===== config.mk =====
export PLATFORM = ihp-sg13g2
export DESIGN_NAME = soc2_mem_arb
export DESIGN_NICKNAME = d
export VERILOG_FILES = /design/src/rtl/soc2_mem_arb.sv
export SDC_FILE = /design/constraint.sdc
export NUM_CORES = 1
export LEC_CHECK = 0
export BUFFER_PORTS_ARGS = -buffer_cell sg13g2_buf_2
export CAP_MARGIN = 0
export CORE_MARGIN = 20
export CORE_UTILIZATION = 30
export CTS_CLUSTER_SIZE = 4
export DETAILED_ROUTE_END_ITERATION = 7
export GPL_ROUTABILITY_DRIVEN = 1
export HOLD_SLACK_MARGIN = 0.03
export PLACE_DENSITY = 0.67
export SYNTH_ARGS = -nofsm -noshare
export SYNTH_HDL_FRONTEND = slang
export SYNTH_SLANG_ARGS = --single-unit

===== constraint.sdc =====
create_clock -name clk -period 1.12 [get_ports clk]
set_clock_uncertainty 0.2 [all_clocks]
set_input_delay 0.168 -clock clk [delete_from_list [all_inputs] [get_ports clk]]
set_output_delay 0.168 -clock clk [all_outputs]
set_load 0.005 [all_outputs]

===== src/rtl/soc2_mem_arb.sv =====
// soc2_mem_arb: round-robin two-master arbiter onto the single soc2 memory slave port.
// Optional response timeout enabled by defining SOC2_ARB_TIMEOUT_EN.
module soc2_mem_arb #(
    parameter int AW        = 32,
    parameter int DW        = 32,
    parameter int TO_CYCLES = 255
) (
    input  logic            clk,
    input  logic            resetn,
    input  logic            m0_req,
    input  logic            m0_wr,
    input  logic [AW-1:0]   m0_addr,
    input  logic [DW-1:0]   m0_wdata,
    input  logic [DW/8-1:0] m0_wstrb,
    output logic            m0_ack,
    output logic            m0_rvalid,
    output logic [DW-1:0]   m0_rdata,
    input  logic            m1_req,
    input  logic            m1_wr,
    input  logic [AW-1:0]   m1_addr,
    input  logic [DW-1:0]   m1_wdata,
    input  logic [DW/8-1:0] m1_wstrb,
    output logic            m1_ack,
    output logic            m1_rvalid,
    output logic [DW-1:0]   m1_rdata,
    output logic            s_req,
    output logic            s_wr,
    output logic [AW-1:0]   s_addr,
    output logic [DW-1:0]   s_wdata,
    output logic [DW/8-1:0] s_wstrb,
    input  logic            s_ack,
    input  logic            s_rvalid,
    input  logic [DW-1:0]   s_rdata,
    output logic            arb_err
);

    typedef enum logic [1:0] {IDLE, REQ, RESP} state_e;

    localparam logic [7:0] TO_LIM = 8'(TO_CYCLES);

    state_e            state_q, state_d;
    logic              gnt_q, gnt_d;
    logic              last_q, last_d;
    logic              wr_q, wr_d;
    logic [AW-1:0]     addr_q, addr_d;
    logic [DW-1:0]     wdata_q, wdata_d;
    logic [DW/8-1:0]   wstrb_q, wstrb_d;
    logic [7:0]        cnt_q, cnt_d;
    logic              win, ack, done, tout;
    logic [DW-1:0]     rdata;

    always_ff @(posedge clk or negedge resetn) begin
        if (!resetn) begin
            state_q <= IDLE;
            gnt_q   <= 1'b0;
            last_q  <= 1'b1;
            wr_q    <= 1'b0;
            addr_q  <= '0;
            wdata_q <= '0;
            wstrb_q <= '0;
            cnt_q   <= '0;
        end else begin
            state_q <= state_d;
            gnt_q   <= gnt_d;
            last_q  <= last_d;
            wr_q    <= wr_d;
            addr_q  <= addr_d;
            wdata_q <= wdata_d;
            wstrb_q <= wstrb_d;
            cnt_q   <= cnt_d;
        end
    end

    always_comb begin
        state_d = state_q;
        gnt_d   = gnt_q;
        last_d  = last_q;
        wr_d    = wr_q;
        addr_d  = addr_q;
        wdata_d = wdata_q;
        wstrb_d = wstrb_q;
        cnt_d   = cnt_q;
        win     = 1'b0;
        ack     = 1'b0;
        done    = 1'b0;
        tout    = 1'b0;
        unique case (state_q)
            IDLE: begin
                if (m0_req || m1_req) begin
                    // On a tie the master that was not served last wins
                    win     = (m0_req && m1_req) ? ~last_q : m1_req;
                    gnt_d   = win;
                    wr_d    = win ? m1_wr    : m0_wr;
                    addr_d  = win ? m1_addr  : m0_addr;
                    wdata_d = win ? m1_wdata : m0_wdata;
                    wstrb_d = win ? m1_wstrb : m0_wstrb;
                    state_d = REQ;
                end
            end
            REQ: begin
                if (s_ack) begin
                    ack     = 1'b1;
                    cnt_d   = '0;
                    state_d = RESP;
                end
            end
            RESP: begin
                if (s_rvalid) begin
                    done    = 1'b1;
                    last_d  = gnt_q;
                    state_d = IDLE;
`ifdef SOC2_ARB_TIMEOUT_EN
                end else if (cnt_q == TO_LIM) begin
                    tout    = 1'b1;
                    last_d  = gnt_q;
                    state_d = IDLE;
                end else begin
                    cnt_d   = cnt_q + 8'd1;
`endif
                end
            end
            default: state_d = IDLE;
        endcase
    end

`ifndef SOC2_ARB_TIMEOUT_EN
    logic unused_to;
    assign unused_to = ^{TO_LIM, cnt_q};
`endif

    assign rdata     = tout ? DW'(32'hDEAD_BEEF) : s_rdata;
    assign m0_ack    = ack & ~gnt_q;
    assign m1_ack    = ack &  gnt_q;
    assign m0_rvalid = (done | tout) & ~gnt_q;
    assign m1_rvalid = (done | tout) &  gnt_q;
    assign m0_rdata  = m0_rvalid ? rdata : '0;
    assign m1_rdata  = m1_rvalid ? rdata : '0;
    assign arb_err   = tout;
    assign s_req     = (state_q == REQ);
    assign s_wr      = wr_q;
    assign s_addr    = addr_q;
    assign s_wdata   = wdata_q;
    assign s_wstrb   = wstrb_q;

endmodule


===== ihp-sg13g2_excerpts/config.mk =====
# From ihp-sg13g2/config.mk (excerpt)
# The design's config.mk overrides what is set with ?=.
export DONT_USE_CELLS += \
sg13g2_lgcp_1 \
sg13g2_sighold \
sg13g2_slgcp_1 \
sg13g2_dfrbp_2
export MIN_ROUTING_LAYER    ?= Metal2
export MAX_ROUTING_LAYER    ?= Metal5

===== ihp-sg13g2_excerpts/tech.lef =====
# From ihp-sg13g2/lef/sg13g2_tech.lef (excerpt)
LAYER Metal1
  TYPE ROUTING ;
  DIRECTION HORIZONTAL ;
  PITCH 0.42 ;
  WIDTH 0.16 ;
END Metal1
LAYER Metal2
  TYPE ROUTING ;
  DIRECTION VERTICAL ;
  PITCH 0.48 ;
  WIDTH 0.20 ;
END Metal2
LAYER Metal3
  TYPE ROUTING ;
  DIRECTION HORIZONTAL ;
  PITCH 0.42 ;
  WIDTH 0.20 ;
END Metal3
LAYER Metal4
  TYPE ROUTING ;
  DIRECTION VERTICAL ;
  PITCH 0.48 ;
  WIDTH 0.20 ;
END Metal4
LAYER Metal5
  TYPE ROUTING ;
  DIRECTION HORIZONTAL ;
  PITCH 0.42 ;
  WIDTH 0.20 ;
END Metal5
# From ihp-sg13g2/lef/sg13g2_stdcell.lef (excerpt)
SITE CoreSite
  CLASS CORE ;
  SIZE 0.48 BY 3.78 ;
END CoreSite

===== ihp-sg13g2_excerpts/setRC.tcl =====
# From ihp-sg13g2/setRC.tcl (excerpt)
# kohm/um and pF/um, for estimates until the routed wires are extracted.
set_layer_rc -layer Metal2 -resistance 2.53519E-03 -capacitance 1.69121E-04
set_layer_rc -layer Metal3 -resistance 1.54329E-03 -capacitance 1.82832E-04
set_layer_rc -layer Metal4 -resistance 6.31424E-04 -capacitance 1.66454E-04
set_layer_rc -layer Metal5 -resistance 6.84051E-04 -capacitance 8.57431E-05
set_wire_rc -signal -resistance 2.07259E-03 -capacitance 1.73072E-04
set_wire_rc -clock -resistance 2.48603E-03 -capacitance 1.44812E-04

===== ihp-sg13g2_excerpts/cells.lib =====
/* An excerpt, not the whole library; the values are those that the flow read. Cells: for some kinds
   of gate, the type with the most total area after synthesis of run 1. It also covers part of the
   worst setup path after synthesis of run 1. Some of that path's arcs have their delay table, with
   only the index points near the path's slews and loads. Further tables are examples, with their
   first few index points only. Other cells, attributes and tables are omitted. */
/* ihp-sg13g2/lib/sg13g2_stdcell_typ_1p20V_25C.lib */
library (sg13g2_stdcell_typ_1p20V_25C) {
  delay_model : table_lookup;
  capacitive_load_unit (1,pf);
  leakage_power_unit : "1pW";
  time_unit : "1ns";
  voltage_unit : "1V";
  nom_temperature : 25;
  nom_voltage : 1.2;
  operating_conditions (sg13g2_stdcell_typ_1p20V_25C) {
    process : 1;
    temperature : 25;
    voltage : 1.2;
  }
  lu_table_template (TIMING_DELAY_7x7ds1) {
    variable_1 : input_net_transition;
    variable_2 : total_output_net_capacitance;
  }
  power_lut_template (passive_POWER_7x1ds1) {
    variable_1 : input_transition_time;
  }
  cell (sg13g2_a221oi_1) {
    area : 14.5152;
    cell_leakage_power : 157.856;
    pin (Y) {
      direction : "output";
      function : "!((A1*A2)+(B1*B2)+C1)";
      max_capacitance : 0.3;
    }
    pin (A1) {
      direction : "input";
      capacitance : 0.00296655;
    }
    pin (A2) {
      direction : "input";
      capacitance : 0.00300247;
    }
    pin (B1) {
      direction : "input";
      capacitance : 0.00292453;
    }
    pin (B2) {
      direction : "input";
      capacitance : 0.00302059;
    }
    pin (C1) {
      direction : "input";
      capacitance : 0.0028559;
    }
  }
  cell (sg13g2_and2_1) {
    area : 9.072;
    cell_leakage_power : 137.61;
    pin (X) {
      direction : "output";
      function : "(A*B)";
      max_capacitance : 0.3;
      timing () {
        related_pin : "B";
        timing_sense : positive_unate;
        timing_type : combinational;
        cell_rise (TIMING_DELAY_7x7ds1) {
          index_1 ("0.0186, 0.0966");
          index_2 ("0.001, 0.0234");
          values ( \
            "0.0708644, 0.139707", \
            "0.101782, 0.171414" \
          );
        }
      }
    }
    pin (A) {
      direction : "input";
      capacitance : 0.00254256;
    }
    pin (B) {
      direction : "input";
      capacitance : 0.00253612;
    }
  }
  cell (sg13g2_buf_8) {
    area : 23.5872;
    pin (X) {
      direction : "output";
      function : "A";
      max_capacitance : 2.4;
      timing () {
        related_pin : "A";
        timing_sense : positive_unate;
        timing_type : combinational;
        cell_rise (TIMING_DELAY_7x7ds1) {
          index_1 ("0.0966, 0.174");
          index_2 ("0.001, 0.1872");
          values ( \
            "0.0936785, 0.167695", \
            "0.118276, 0.194256" \
          );
        }
      }
    }
    pin (A) {
      direction : "input";
      capacitance : 0.00856578;
    }
  }
  cell (sg13g2_dfrbpq_1) {
    area : 48.9888;
    cell_leakage_power : 510.516;
    pin (Q) {
      direction : "output";
      function : "IQ";
      max_capacitance : 0.3;
      timing () {
        related_pin : "CLK";
        timing_sense : non_unate;
        timing_type : rising_edge;
        cell_fall (TIMING_DELAY_7x7ds1) {
          index_1 ("0.0186, 0.0966");
          index_2 ("0.001, 0.0234");
          values ( \
            "0.154285, 0.209118", \
            "0.191894, 0.246853" \
          );
        }
      }
    }
    pin (CLK) {
      direction : "input";
      capacitance : 0.00276968;
      internal_power () {
        rise_power (passive_POWER_7x1ds1) {
          index_1 ("0.0186, 0.0966, 0.174");
          values ( \
            "0.0110468, 0.0106605, 0.0106869" \
          );
        }
      }
    }
    pin (D) {
      direction : "input";
      capacitance : 0.00141962;
    }
    pin (RESET_B) {
      direction : "input";
      capacitance : 0.00508666;
    }
    ff (IQ,IQN) {
      clear : "RESET_B'";
      clocked_on : "CLK";
      next_state : "D";
    }
  }
  cell (sg13g2_nand3b_1) {
    area : 12.7008;
    pin (Y) {
      direction : "output";
      function : "!(!A_N*B*C)";
      max_capacitance : 0.3;
      timing () {
        related_pin : "A_N";
        timing_sense : positive_unate;
        timing_type : combinational;
        cell_fall (TIMING_DELAY_7x7ds1) {
          index_1 ("0.0186, 0.0966");
          index_2 ("0.001, 0.0234");
          values ( \
            "0.0761481, 0.214057", \
            "0.107709, 0.245637" \
          );
        }
      }
    }
    pin (A_N) {
      direction : "input";
      capacitance : 0.00222256;
    }
    pin (B) {
      direction : "input";
      capacitance : 0.00297309;
    }
    pin (C) {
      direction : "input";
      capacitance : 0.00298984;
    }
  }
  cell (sg13g2_nor2_2) {
    area : 10.8864;
    pin (Y) {
      direction : "output";
      function : "!(A+B)";
      max_capacitance : 0.3;
      timing () {
        related_pin : "B";
        timing_sense : negative_unate;
        timing_type : combinational;
        cell_rise (TIMING_DELAY_7x7ds1) {
          index_1 ("0.0966, 0.174");
          index_2 ("0.0234, 0.039");
          values ( \
            "0.133242, 0.179925", \
            "0.161613, 0.212425" \
          );
        }
      }
    }
    pin (A) {
      direction : "input";
      capacitance : 0.00580332;
    }
    pin (B) {
      direction : "input";
      capacitance : 0.00560432;
    }
  }
}

[Cells and area after synthesis of run 1, for the excerpt's cell types]
Instances and area
  dfrbpq_1: count 73, area 3576.2 um2
  and2_1: count 133, area 1206.6 um2
  a221oi_1: count 69, area 1001.5 um2
  buf_8: count 7, area 165.1 um2
  nand3b_1: count 1, area 12.7 um2
  nor2_2: count 1, area 10.9 um2
  types not in the excerpt (16): count 291, area 2530.3 um2
  total: count 575, area 8503.3 um2

[Cell delays on the worst setup path before layout of run 1]
OpenSTA, ideal clock, no wires.
Start of the path
  path kind: register -> output
  clock arrival at the launching flip-flop: 0.0000 ns
Arc by arc
  dfrbpq_1: pins CLK->Q, edges rise->fall, input transition 0.0000 ns, load capacitance 0.0091 pF, arc delay 0.1652 ns
  nand3b_1: pins A_N->Y, edges fall->fall, input transition 0.0378 ns, load capacitance 0.0113 pF, arc delay 0.1474 ns
  nor2_2: pins B->Y, edges fall->rise, input transition 0.1211 ns, load capacitance 0.0339 pF, arc delay 0.1745 ns
  buf_8: pins A->X, edges rise->rise, input transition 0.1645 ns, load capacitance 0.0283 pF, arc delay 0.1264 ns
  and2_1: pins B->X, edges rise->rise, input transition 0.0342 ns, load capacitance 0.0050 pF, arc delay 0.0894 ns
End of the path
  arrival time: 0.7028 ns
  required time: 0.7520 ns
  setup slack: 0.0492 ns

==> results of run 1 <==
==> worst min-delay path, delay by kind of cell <==
family	cells	cell delay, ns
compound gates	1	0.05
buf+inv	3	0.22
simple gates	1	0.05
==> power by group <==
group / internal, mW / total (mW) / switching, mW
Clock: 2.15 / 3.09 / 0.935
Sequential: 5.28 / 5.70 / 0.428
Combinational: 3.69 / 6.44 / 2.75
Total: 11.1 / 15.2 / 4.11
==> routing by layer <==
metal | up-vias | wire length (um) | GRT usage
Metal5 | - | 0 | 0
Metal1 | 3259 | - | -
Metal3 | 329 | 13600 | 0.145
Metal2 | 3150 | 20300 | 0.299
Metal4 | 0 | 2390 | 0.00734
==> layout make-up <==
class | instances | area, sq um | share of cell area
Multi-Input combinational cell | 357 | 3770 | 0.230
Inverter | 74 | 406 | 0.0249
Clock buffer | 17 | 749 | 0.0458
Tie cell | 1 | 7.26 | 0.000444
Sequential cell | 73 | 3580 | 0.219
Clock inverter | 7 | 38.1 | 0.00233
Timing Repair Buffer | 629 | 7810 | 0.478
==> cells by family (layout without fill, tap and decap cells) <==
logic type	after synthesis	in the layout
flops	73	73
compound gates	212	212
buf+inv	144	727
simple gates	145	145
other cells	1	1
==> synthesized netlist by cell type, drive strengths merged <==
cell type,instances
a22oi,69
nor2b,2
a221oi,69
inv,74
and2,133
buf,70
tielo,1
a21oi,1
nand3b,1
nor2,4
dfrbpq,73
nor3,1
or2,1
a21o,2
o21ai,71
nand2b,2
nand2,1
==> what timing repair did <==
action / CTS / global route
hold buffers: 140 / 0
cloned: 0 / 0
endpoints found under the setup margin: 132 / 140
pin swaps: 113 / 13
setup buffers: 14 / 3
hold endpoints to repair: 85 / 0
gates resized for setup: 63 / 7
==> path summary, 6_finish.rpt <==
check / slack (ns) / endpoint / startpoint
worst max-delay path: -0.41 / m1_rdata[19] / state_q[0]
max in group asynchronous: 0.14 / s_wdata[12] / resetn
worst min register to register: 0.10 / s_wdata[11] / s_wdata[11]
min in group asynchronous: 0.35 / s_addr[24] / resetn
worst max register to register: -0.16 / s_wdata[1] / state_q[0]
worst min-delay path: 0.03 / last_q / s_rvalid
==> state kept, by name, indices dropped and copies added, names as in the netlist <==
signal / cells
gnt_q: 1
s_wdata: 32
s_wr: 1
s_addr: 32
last_q: 1
state_q: 2
s_wstrb: 4
==> per-stage QoR <==
stage                     hold slack, ns  std cells
final                             0.0330       1158
after global routing              0.0392       1158
after CTS                        0.00721       1155
after detailed placement          0.0865        978
after global placement            0.0851        978
after floorplan                   0.0490        575
==> metrics.log, run 1 <==
INFO  metric ys_seq_area_frac = 0.421
INFO  metric placedInstanceArea = 12400 sq um
INFO  metric post_synthesis_compound_gate_area_fraction = 0.286
INFO  metric layout.cells.most_common_list = buf_2 (350), dlygate4sd3_1 (140), and2_1 (133)
INFO  metric dr.pass1.iters = 4
INFO  metric timing.final.max_slew_violations = 0
INFO  metric placement.setup.worst_slack = -0.163 ns
INFO  metric numCtsBuffers = 17
INFO  metric cp-start-kind = flip-flop
INFO  metric yosysTopAreaCell = dfrbpq_1
INFO  metric number_of_input_and_output_port_buffers_inserted = about 310
INFO  metric drv.max_cap_violation_count = 0
INFO  metric share_of_the_synthesized_netlist_area_taken_by_xor_and_xnor_gates = 0
INFO  metric final_antenna_net_count = 0
INFO  metric worst_setup_path_end_kind = output port
INFO  metric ys_top_cells_by_area = dfrbpq_1 (42%), and2_1 (14%), a221oi_1 (12%)
INFO  metric timing.hold.worst.class = in2reg
INFO  metric drt_iter0_markers = about 520
INFO  metric post-route-worst-setup-slack = -0.411 ns
INFO  metric report.final.setup_viol = 140
INFO  metric unrepaired_setup_endpoints_after_global_routing = true
INFO  metric crit_slowest_cell = dfrbpq_1
INFO  metric flow.area_growth_from_synthesis = 92.3%
INFO  metric core.rowCount = 43
INFO  metric detailroute.via_count = ~6.7k
INFO  metric postLayoutCoreUtil = 0.599
INFO  metric cts_root_buf = buf_8
INFO  metric power_density = just over 900 nW/um^2
INFO  metric postRouteWirelength = about 36 mm
INFO  metric post-dp-hpwl = 25.7 mm
INFO  metric worstHoldPathCells = 5
INFO  metric max_slew.worst_pin.slew = ~0.21 ns
INFO  metric final.min_clock_period = 1.53 ns
INFO  metric first_pass_grt_wire_length = 51.3 mm
INFO  metric synth_seq_cells = 73
INFO  metric finalHoldViolCount = 0
INFO  metric synth_comb_area_leader = compound AO/OA/AOI/OAI gates
INFO  metric fp.dieArea = about 43000 sq um
INFO  metric pins_over_their_fanout_limit = 1
INFO  metric mappedNetlistArea = 8510 sq um
INFO  metric violated_checks = fanout limit, setup timing
INFO  metric mux_share_of_post_synthesis_cell_area = 0
INFO  metric well_tap_count = 0
INFO  metric num_antenna_cells = 0
INFO  metric ys.warnings.count = 1
INFO  metric power.total = between 15 and 20 mW
INFO  metric num-nets-final = roughly 1.3k
INFO  metric cp_common_cell = buf_8
INFO  metric grt_pass1_vias = about 6.7k
INFO  metric finalCritPeriodShare = 1.37
INFO  metric worstPathCellList = nand3b_1 -> buf_1 -> nor2_2 -> buf_8 -> buf_8 -> and2_1 -> buf_2
INFO  metric synth_top_area_share = 0.421
INFO  metric clockBufferDepth = 2
INFO  metric place_congestion = about 0.6
INFO  metric cts-htree-levels = 4
INFO  metric static_leakage = just under 900 nW
INFO  metric timing.critical_path.fanout_max = 5
INFO  metric viasPerCell = ~5.8
INFO  metric irDropWorstVdd = 12.8 mV
INFO  metric worst_ep_arrival_time = about 1.2 ns
INFO  metric post_synth_inst_count = 575
INFO  metric synth_nets = approximately 750
INFO  metric drive_above_1_share = 0.393
INFO  metric max-slew-margin-rel = 0.915
INFO  metric drc_errors = 0
INFO  metric critPathMaxStageDelay = approximately 0.17 ns
INFO  metric cp.buffers_inverters = 4
INFO  metric critical_path_required = roughly 0.75 ns
INFO  metric fillers = ~1.4k
INFO  metric number_of_antenna_violations_at_the_first_check_in_global_routing = 0
INFO  metric syn_avg_cell_area = around 15 sq um
INFO  metric distinct_cell_type_count_after_synthesis = 22
INFO  metric synthSimpleGateAreaFrac = 0.154
INFO  metric final_area = 16400 sq um
INFO  metric fmax = 653 MHz
INFO  metric reg_clk_slew_reported_paths = about 0.030 ns
INFO  metric reg2regPathDepth = 7
INFO  metric cp_top_family = buffers and inverters
INFO  metric grt_start_max_net_pins = 17
INFO  metric status = finished, violations left
INFO  metric timing.setup.tns = -34.69 ns
INFO  metric floorplan.initialDensity = 0.311
INFO  metric global_routing_usage_summed_across_all_routing_layers = 0.108
INFO  metric ioPinCount = around 320
INFO  metric clock_tree_from_tritoncts = built
INFO  metric grt_overflow_total = 0
INFO  metric final_common_cell = buf_2
INFO  metric path_depth = 7
INFO  metric route.detailed.wl_per_inst = approximately 31 um
INFO  metric criticalPathCategory = reg2out
INFO  metric worstSkewPairLatency = between 0.2 and 0.3 ns
INFO  metric cts_sinks = 73
INFO  metric die_width = 208 um
INFO  metric height_of_the_die = between 200 and 250 um
INFO  metric core_outline_area = 27300 sq um
Power figures use the tool's default switching activity.
==> run 2: changes to the inputs <==
--- a/constraint.sdc
+++ b/constraint.sdc
@@ -4,2 +4,2 @@
 set_output_delay 0.168 -clock clk [all_outputs]
-set_load 0.005 [all_outputs]
+set_load 0.02 [all_outputs]
==> run 2 against run 1 <==
  * The run still ends with fanout limit, setup timing unresolved
  * Largest cell class unchanged
  * Highest routed layer is now Metal5
  * Via count up 3.6%
  * Maximum frequency is 8.5% lower
  * Setup slack worse by 0.14 ns
  * Clock-buffer cell count stayed put
  * Combinational power is 8.5% higher
  * Worst hold slack better by 0.0036 ns
==> metrics.log, run 2 (synthesis gave the netlist of run 1 again) <==
INFO  metric status = finished, violations left
INFO  metric violated_checks = fanout limit, setup timing
INFO  metric drt_iter0_markers = between 600 and 700
INFO  metric multiInputGateArea = around 3800 sq um
INFO  metric crit_slowest_cell = nor2_2
INFO  metric fp.dieArea = roughly 43000 sq um
INFO  metric num_antenna_cells = 0
INFO  metric finalCritPeriodShare = 1.49
INFO  metric postRouteWirelength = just under 40 mm
INFO  metric first_pass_grt_wire_length = ~52 mm
INFO  metric global_routing_usage_summed_across_all_routing_layers = 0.110
INFO  metric cp-start-kind = flip-flop
INFO  metric number_of_antenna_violations_at_the_first_check_in_global_routing = 0
INFO  metric wl_metal2 = about 21 mm
INFO  metric worstPathCellList = nand3b_1 -> nor2_2 -> buf_8 -> buf_1 -> and2_2 -> buf_8
INFO  metric drc_errors = 0
INFO  metric critPathMaxStageDelay = ~0.20 ns
INFO  metric metal4_usage = 0.00630
INFO  metric post-dp-hpwl = ~26 mm
INFO  metric final_common_cell = buf_2
INFO  metric irDropWorstVdd = 10.1 mV
INFO  metric post-route-worst-setup-slack = -0.553 ns
INFO  metric viasPerCell = between 5 and 6
INFO  metric worst_hold_slack = 0.0365 ns
INFO  metric core.rowCount = 43
INFO  metric worst_ep_arrival_time = about 1.3 ns
INFO  metric final-instance-count-excl-fill = approximately 1.2k
INFO  metric ioPinCount = approximately 320
INFO  metric cp_common_cell = buf_8
INFO  metric unrepaired_setup_endpoints_after_global_routing = true
INFO  metric timing.hold.worst.class = in2reg
INFO  metric gr-max-usage-layer = Metal2
INFO  metric report.final.setup_viol = between 100 and 150
INFO  metric global_route.usage.metal3 = 0.150
INFO  metric cts_root_buf = buf_8
INFO  metric timing.final.max_slew_violations = 0
INFO  metric core_outline_area = 27300 sq um
INFO  metric max-slew-margin-rel = 0.901
INFO  metric floorplan.initialDensity = 0.311
INFO  metric numPlacedInstances = 984
INFO  metric wl_metal3 = about 14 mm
INFO  metric final_area = between 15000 and 20000 sq um
INFO  metric placement.setup.worst_slack = -0.214 ns
INFO  metric worst_setup_path_end_kind = output port
INFO  metric final_antenna_net_count = 0
INFO  metric drv.max_cap_violation_count = 0
INFO  metric grt_overflow_total = 0
INFO  metric criticalPathCategory = reg2out
INFO  metric static_leakage = ~860 nW
INFO  metric clock_tree_from_tritoncts = built
INFO  metric finalHoldViolCount = 0
INFO  metric route.detailed.wl_per_inst = around 33 um
INFO  metric well_tap_count = 0
INFO  metric drive_above_1_share = 0.411
INFO  metric cts_sinks = 73
INFO  metric die_width = between 200 and 250 um
INFO  metric worstSkewPairLatency = approximately 0.3 ns
INFO  metric timing.critical_path.fanout_max = 6
INFO  metric grt_pass1_vias = ~6.8k
INFO  metric max_slew.worst_pin.slew = between 0.2 and 0.25 ns
INFO  metric clockBufferDepth = 2
INFO  metric metal4_wirelength = roughly 2.9 mm
INFO  metric power.total = 15.8 mW
INFO  metric power_density = about 920 nW/um^2
INFO  metric reg_clk_slew_reported_paths = ~0.03 ns
INFO  metric num-nets-final = 1341
INFO  metric final.min_clock_period = around 1.7 ns
INFO  metric place_congestion = approximately 0.58
INFO  metric placedInstanceArea = approximately 12000 sq um
INFO  metric register_area = roughly 3600 sq um
INFO  metric flow.area_growth_from_synthesis = 101%
INFO  metric pins_over_their_fanout_limit = 1
INFO  metric cts-htree-levels = 4
INFO  metric fmax = roughly 600 MHz
INFO  metric detailroute.via_count = around 7.0k
INFO  metric grt_start_max_net_pins = 17
INFO  metric number_of_input_and_output_port_buffers_inserted = 313
INFO  metric fillers = 1323
INFO  metric height_of_the_die = 208 um
INFO  metric layout.cells.most_common_list = buf_2 (299), dlygate4sd3_1 (141), and2_1 (120)
INFO  metric dr.pass1.iters = 5
INFO  metric numCtsBuffers = 17
INFO  metric metal2_usage = 0.303
INFO  metric critical_path_required = roughly 0.75 ns
-- run 2: worst max-delay path, delay by kind of cell, from the launching register on --
kind / cells / cell delay (ns)
buffers and inverters: 3 / 0.30
DFF: 1 / 0.19
and+or+nand+nor: 3 / 0.50
-- run 2: repair_timing --
item / 4_1_cts / 5_1_grt
setup endpoints to repair: 138 / 141
setup buffers: 18 / 10
gates resized for setup: 66 / 80
hold buffers: 141 / 0
pin swaps: 39 / 58
cloned: 0 / 0
endpoints found under the hold margin: 77 / 0
-- run 2: report_power, final --
group          internal (mW)  switching (mW)  total (mW)
Clock                   2.16           0.936        3.09
Combinational           3.49            3.49        6.99
Sequential              5.28           0.459        5.74
-- run 2: metrics by stage --
| step | TNS [ns] | util |
|---|---|---|
| 2_1_floorplan | -0.0526 | - |
| 3_3_place_gp | -12.53 | 0.457 |
| 3_5_place_dp | -15.04 | 0.457 |
| 4_1_cts | -32.52 | 0.600 |
| 5_1_grt | -53.89 | 0.627 |
| 6_report | -45.08 | 0.627 |
-- run 2: worst paths after layout --
| kind | startpoint | endpoint | slack [ns] | cells past startpoint |
|---|---|---|---|---|
| hold reg to reg | s_wdata[10] | s_wdata[10] | 0.10 | 2 |
| hold / removal | m0_req | s_addr[8] | 0.04 | 4 |
| setup reg to reg | state_q[1] | last_q | -0.47 | 13 |
| max in group asynchronous | resetn | s_addr[14] | 0.14 | 3 |
| min in group asynchronous | resetn | s_wdata[24] | 0.26 | 2 |
| setup / recovery | state_q[1] | m0_rdata[22] | -0.55 | 6 |
-- run 2: layer usage --
layer,share of wire,vias to the layer above
Metal1,-,3275
Metal2,0.56,3329
Metal3,0.37,372
Metal4,0.076,2
Metal5,0.000078,-
-- run 2: final cells by class --
class | count | area share
flip-flops and latches | 73 | 0.209
clock buffers | 17 | 0.0438
repair buffers | 641 | 0.499
tie cells | 1 | 0.000424
clock inverters | 7 | 0.00223
inverters | 74 | 0.0237
multi-input cells | 357 | 0.222
==> run 3: changes to the inputs <==
Settings changed: RECOVER_POWER from default to 100, SETUP_SLACK_MARGIN from default to 0.2.
==> run 3 against run 2 <==
  * The run ends with hold timing, fanout limit, setup timing unresolved
  * Non-clock buffer count up 8
  * Utilization up 3.9 points
  * Maximum frequency rose by 2.3%
  * Global-route usage is 0.67 points higher
  * Critical path type unchanged
  * Largest cell class unchanged
==> metrics.log, run 3 (synthesis gave the netlist of run 1 again) <==
INFO  metric wl_metal3 = roughly 15 mm
INFO  metric dr.pass1.iters = 5
INFO  metric reg2regPathDepth = 6
INFO  metric post-dp-hpwl = roughly 26 mm
INFO  metric irDropWorstVdd = roughly 30 mV
INFO  metric swShare = 0.295
INFO  metric post-route-worst-setup-slack = -0.516 ns
INFO  metric grt_start_max_net_pins = 17
INFO  metric status = finished, violations left
INFO  metric worst_setup_path_end_kind = output port
INFO  metric drive_above_1_share = 0.427
INFO  metric worst_hold_slack = -0.00328 ns
INFO  metric maxUsedRoutingLayer = Metal4
INFO  metric final_antenna_net_count = 0
INFO  metric wl_metal2 = around 22 mm
INFO  metric cts_root_buf = buf_8
INFO  metric fp.dieArea = ~43000 sq um
INFO  metric violated_checks = hold timing, fanout limit, setup timing
INFO  metric final.min_clock_period = 1.64 ns
INFO  metric grt_overflow_total = 0
INFO  metric regToRegEndpoint = s_wdata[5]
INFO  metric holdPathEnd = s_addr[28]
INFO  metric grt_pass1_vias = 6847
INFO  metric max-slew-margin-rel = 0.899
INFO  metric hold_start = m1_addr[28]
INFO  metric route.detailed.wl_per_inst = 33.7 um
INFO  metric reg2reg_setup_slack = -0.16 ns
INFO  metric drv.max_cap_violation_count = 0
INFO  metric timing.setup.tns = -39.40 ns
INFO  metric finalHoldViolCount = 2
INFO  metric worstHoldPathCells = 4
INFO  metric unrepaired_setup_endpoints_after_global_routing = true
INFO  metric criticalPathCategory = reg2out
INFO  metric net-switching-power = approximately 5.4 mW
INFO  metric drt_iter0_markers = 504
INFO  metric max_slew.worst_pin.slew = roughly 0.25 ns
INFO  metric clock_tree_from_tritoncts = built
INFO  metric core.rowCount = 43
INFO  metric numCtsBuffers = 17
INFO  metric fillers = between 1k and 1.5k
INFO  metric worst_ep_arrival_time = 1.27 ns
INFO  metric pins_over_their_fanout_limit = 1
INFO  metric drc_errors = 0
INFO  metric global_routing_usage_summed_across_all_routing_layers = 0.117
INFO  metric cts_sinks = 73
INFO  metric power_density = ~1000 nW/um^2
INFO  metric reg_clk_slew_reported_paths = approximately 0.030 ns
INFO  metric start_of_the_worst_register_to_register_path = state_q[0]
INFO  metric final_common_cell = buf_2
INFO  metric well_tap_count = 0
INFO  metric static_leakage = between 800 and 900 nW
INFO  metric timing.critical_path.fanout_max = 7
INFO  metric finalCritPeriodShare = 1.46
INFO  metric die_width = between 200 and 250 um
INFO  metric timing.final.max_slew_violations = 0
INFO  metric postLayoutCoreUtil = 0.666
INFO  metric seq_power_share = 0.328
INFO  metric numPlacedInstances = between 900 and 1k
INFO  metric flow.area_growth_from_synthesis = 114%
INFO  metric number_of_antenna_violations_at_the_first_check_in_global_routing = 0
INFO  metric timing.hold.worst.class = in2reg
INFO  metric floorplan.initialDensity = 0.311
INFO  metric layout.cells.most_common_list = buf_2 (206), buf_8 (177), buf_1 (126)
INFO  metric postRouteWirelength = 39.9 mm
INFO  metric number_of_input_and_output_port_buffers_inserted = 313
INFO  metric final_area = about 18000 sq um
INFO  metric core_outline_area = ~27000 sq um
INFO  metric first_pass_grt_wire_length = around 55 mm
INFO  metric power.share.clock = 0.175
INFO  metric worstSkewPairLatency = about 0.3 ns
INFO  metric holdBufCountCts = roughly 120
INFO  metric critical_path_required = ~0.75 ns
INFO  metric height_of_the_die = 208 um
INFO  metric ioPinCount = between 300 and 400
INFO  metric num_antenna_cells = 0
INFO  metric power.combinational.fraction = 0.497
INFO  metric final-instance-count-excl-fill = between 1k and 1.5k
INFO  metric placedInstanceArea = 12600 sq um
INFO  metric metal4_wirelength = between 2 and 3 mm
INFO  metric clockBufferDepth = 2
INFO  metric detailroute.via_count = 6989
INFO  metric viasPerCell = about 5.9
INFO  metric report.final.setup_viol = between 100 and 150
INFO  metric internal-power = approximately 13 mW
INFO  metric cp-start-kind = flip-flop
INFO  metric cts-htree-levels = 4
INFO  metric fmax = 611 MHz
INFO  metric place_congestion = 0.592
INFO  metric num-nets-final = 1349
## run 3: layout make-up
cell class / count / area (sq um) / share of cell area
repair buffers: 649 / 9470 / 0.521
multi-input cells: 357 / 3880 / 0.213
tie cells: 1 / 7.26 / 0.000399
clock buffers: 25 / 807 / 0.0444
flip-flops and latches: 73 / 3580 / 0.197
inverters: 74 / 406 / 0.0223
clock inverters: 7 / 38.1 / 0.00209
## run 3: worst max path at each step
stage	startpoint	to	slack [ns]	cells after the start
after floorplan	state_q[0]	m0_rdata[22]	0.006	4
after global placement	s_rvalid	m1_rdata[23]	-0.19	7
after detailed placement	s_rvalid	m1_rdata[15]	-0.22	7
after CTS	state_q[0]	m0_rdata[0]	-0.45	6
after global routing	state_q[0]	m1_rdata[18]	-0.58	7
final	state_q[1]	m1_rdata[24]	-0.52	7
## run 3: what timing repair did
item	4_1_cts	5_1_grt
pin swaps	12	14
hold endpoints to repair	76	17
resized for setup	256	12
setup buffers	37	19
endpoints found under the setup margin	210	211
## run 3: layer usage
metal,track usage,vias to the layer above
Metal2,0.315,3350
Metal4,0.0136,0
Metal3,0.158,327
Metal5,0,-
Metal1,-,3312
## run 3: through the flow
stage	hold WS [ns]	power, mW	setup WS, ns
global route	-0.0220	19.0	-0.581
global placement	0.0842	11.4	-0.191
detailed placement	0.0872	11.4	-0.215
finish	-0.00328	18.2	-0.516
floorplan	0.0490	8.99	0.00609
CTS	-0.0220	18.0	-0.451
## run 3: worst max-delay path: stages, from the launching register on
cell      delay [ns]
dfrbpq_2        0.19
nand3b_1        0.14
buf_2           0.13
nor2_2          0.11
buf_8           0.13
buf_16          0.08
and2_2          0.12
buf_8           0.08
## run 3: power groups by stage
stage | Sequential, mW | Combinational, mW | Clock, mW
floorplan | 6.34 | 2.65 | 0
global placement | 5.70 | 5.68 | 0
detailed placement | 5.70 | 5.74 | 0
CTS | 6.15 | 8.62 | 3.25
finish | 5.97 | 9.06 | 3.20
global route | 6.05 | 9.58 | 3.35
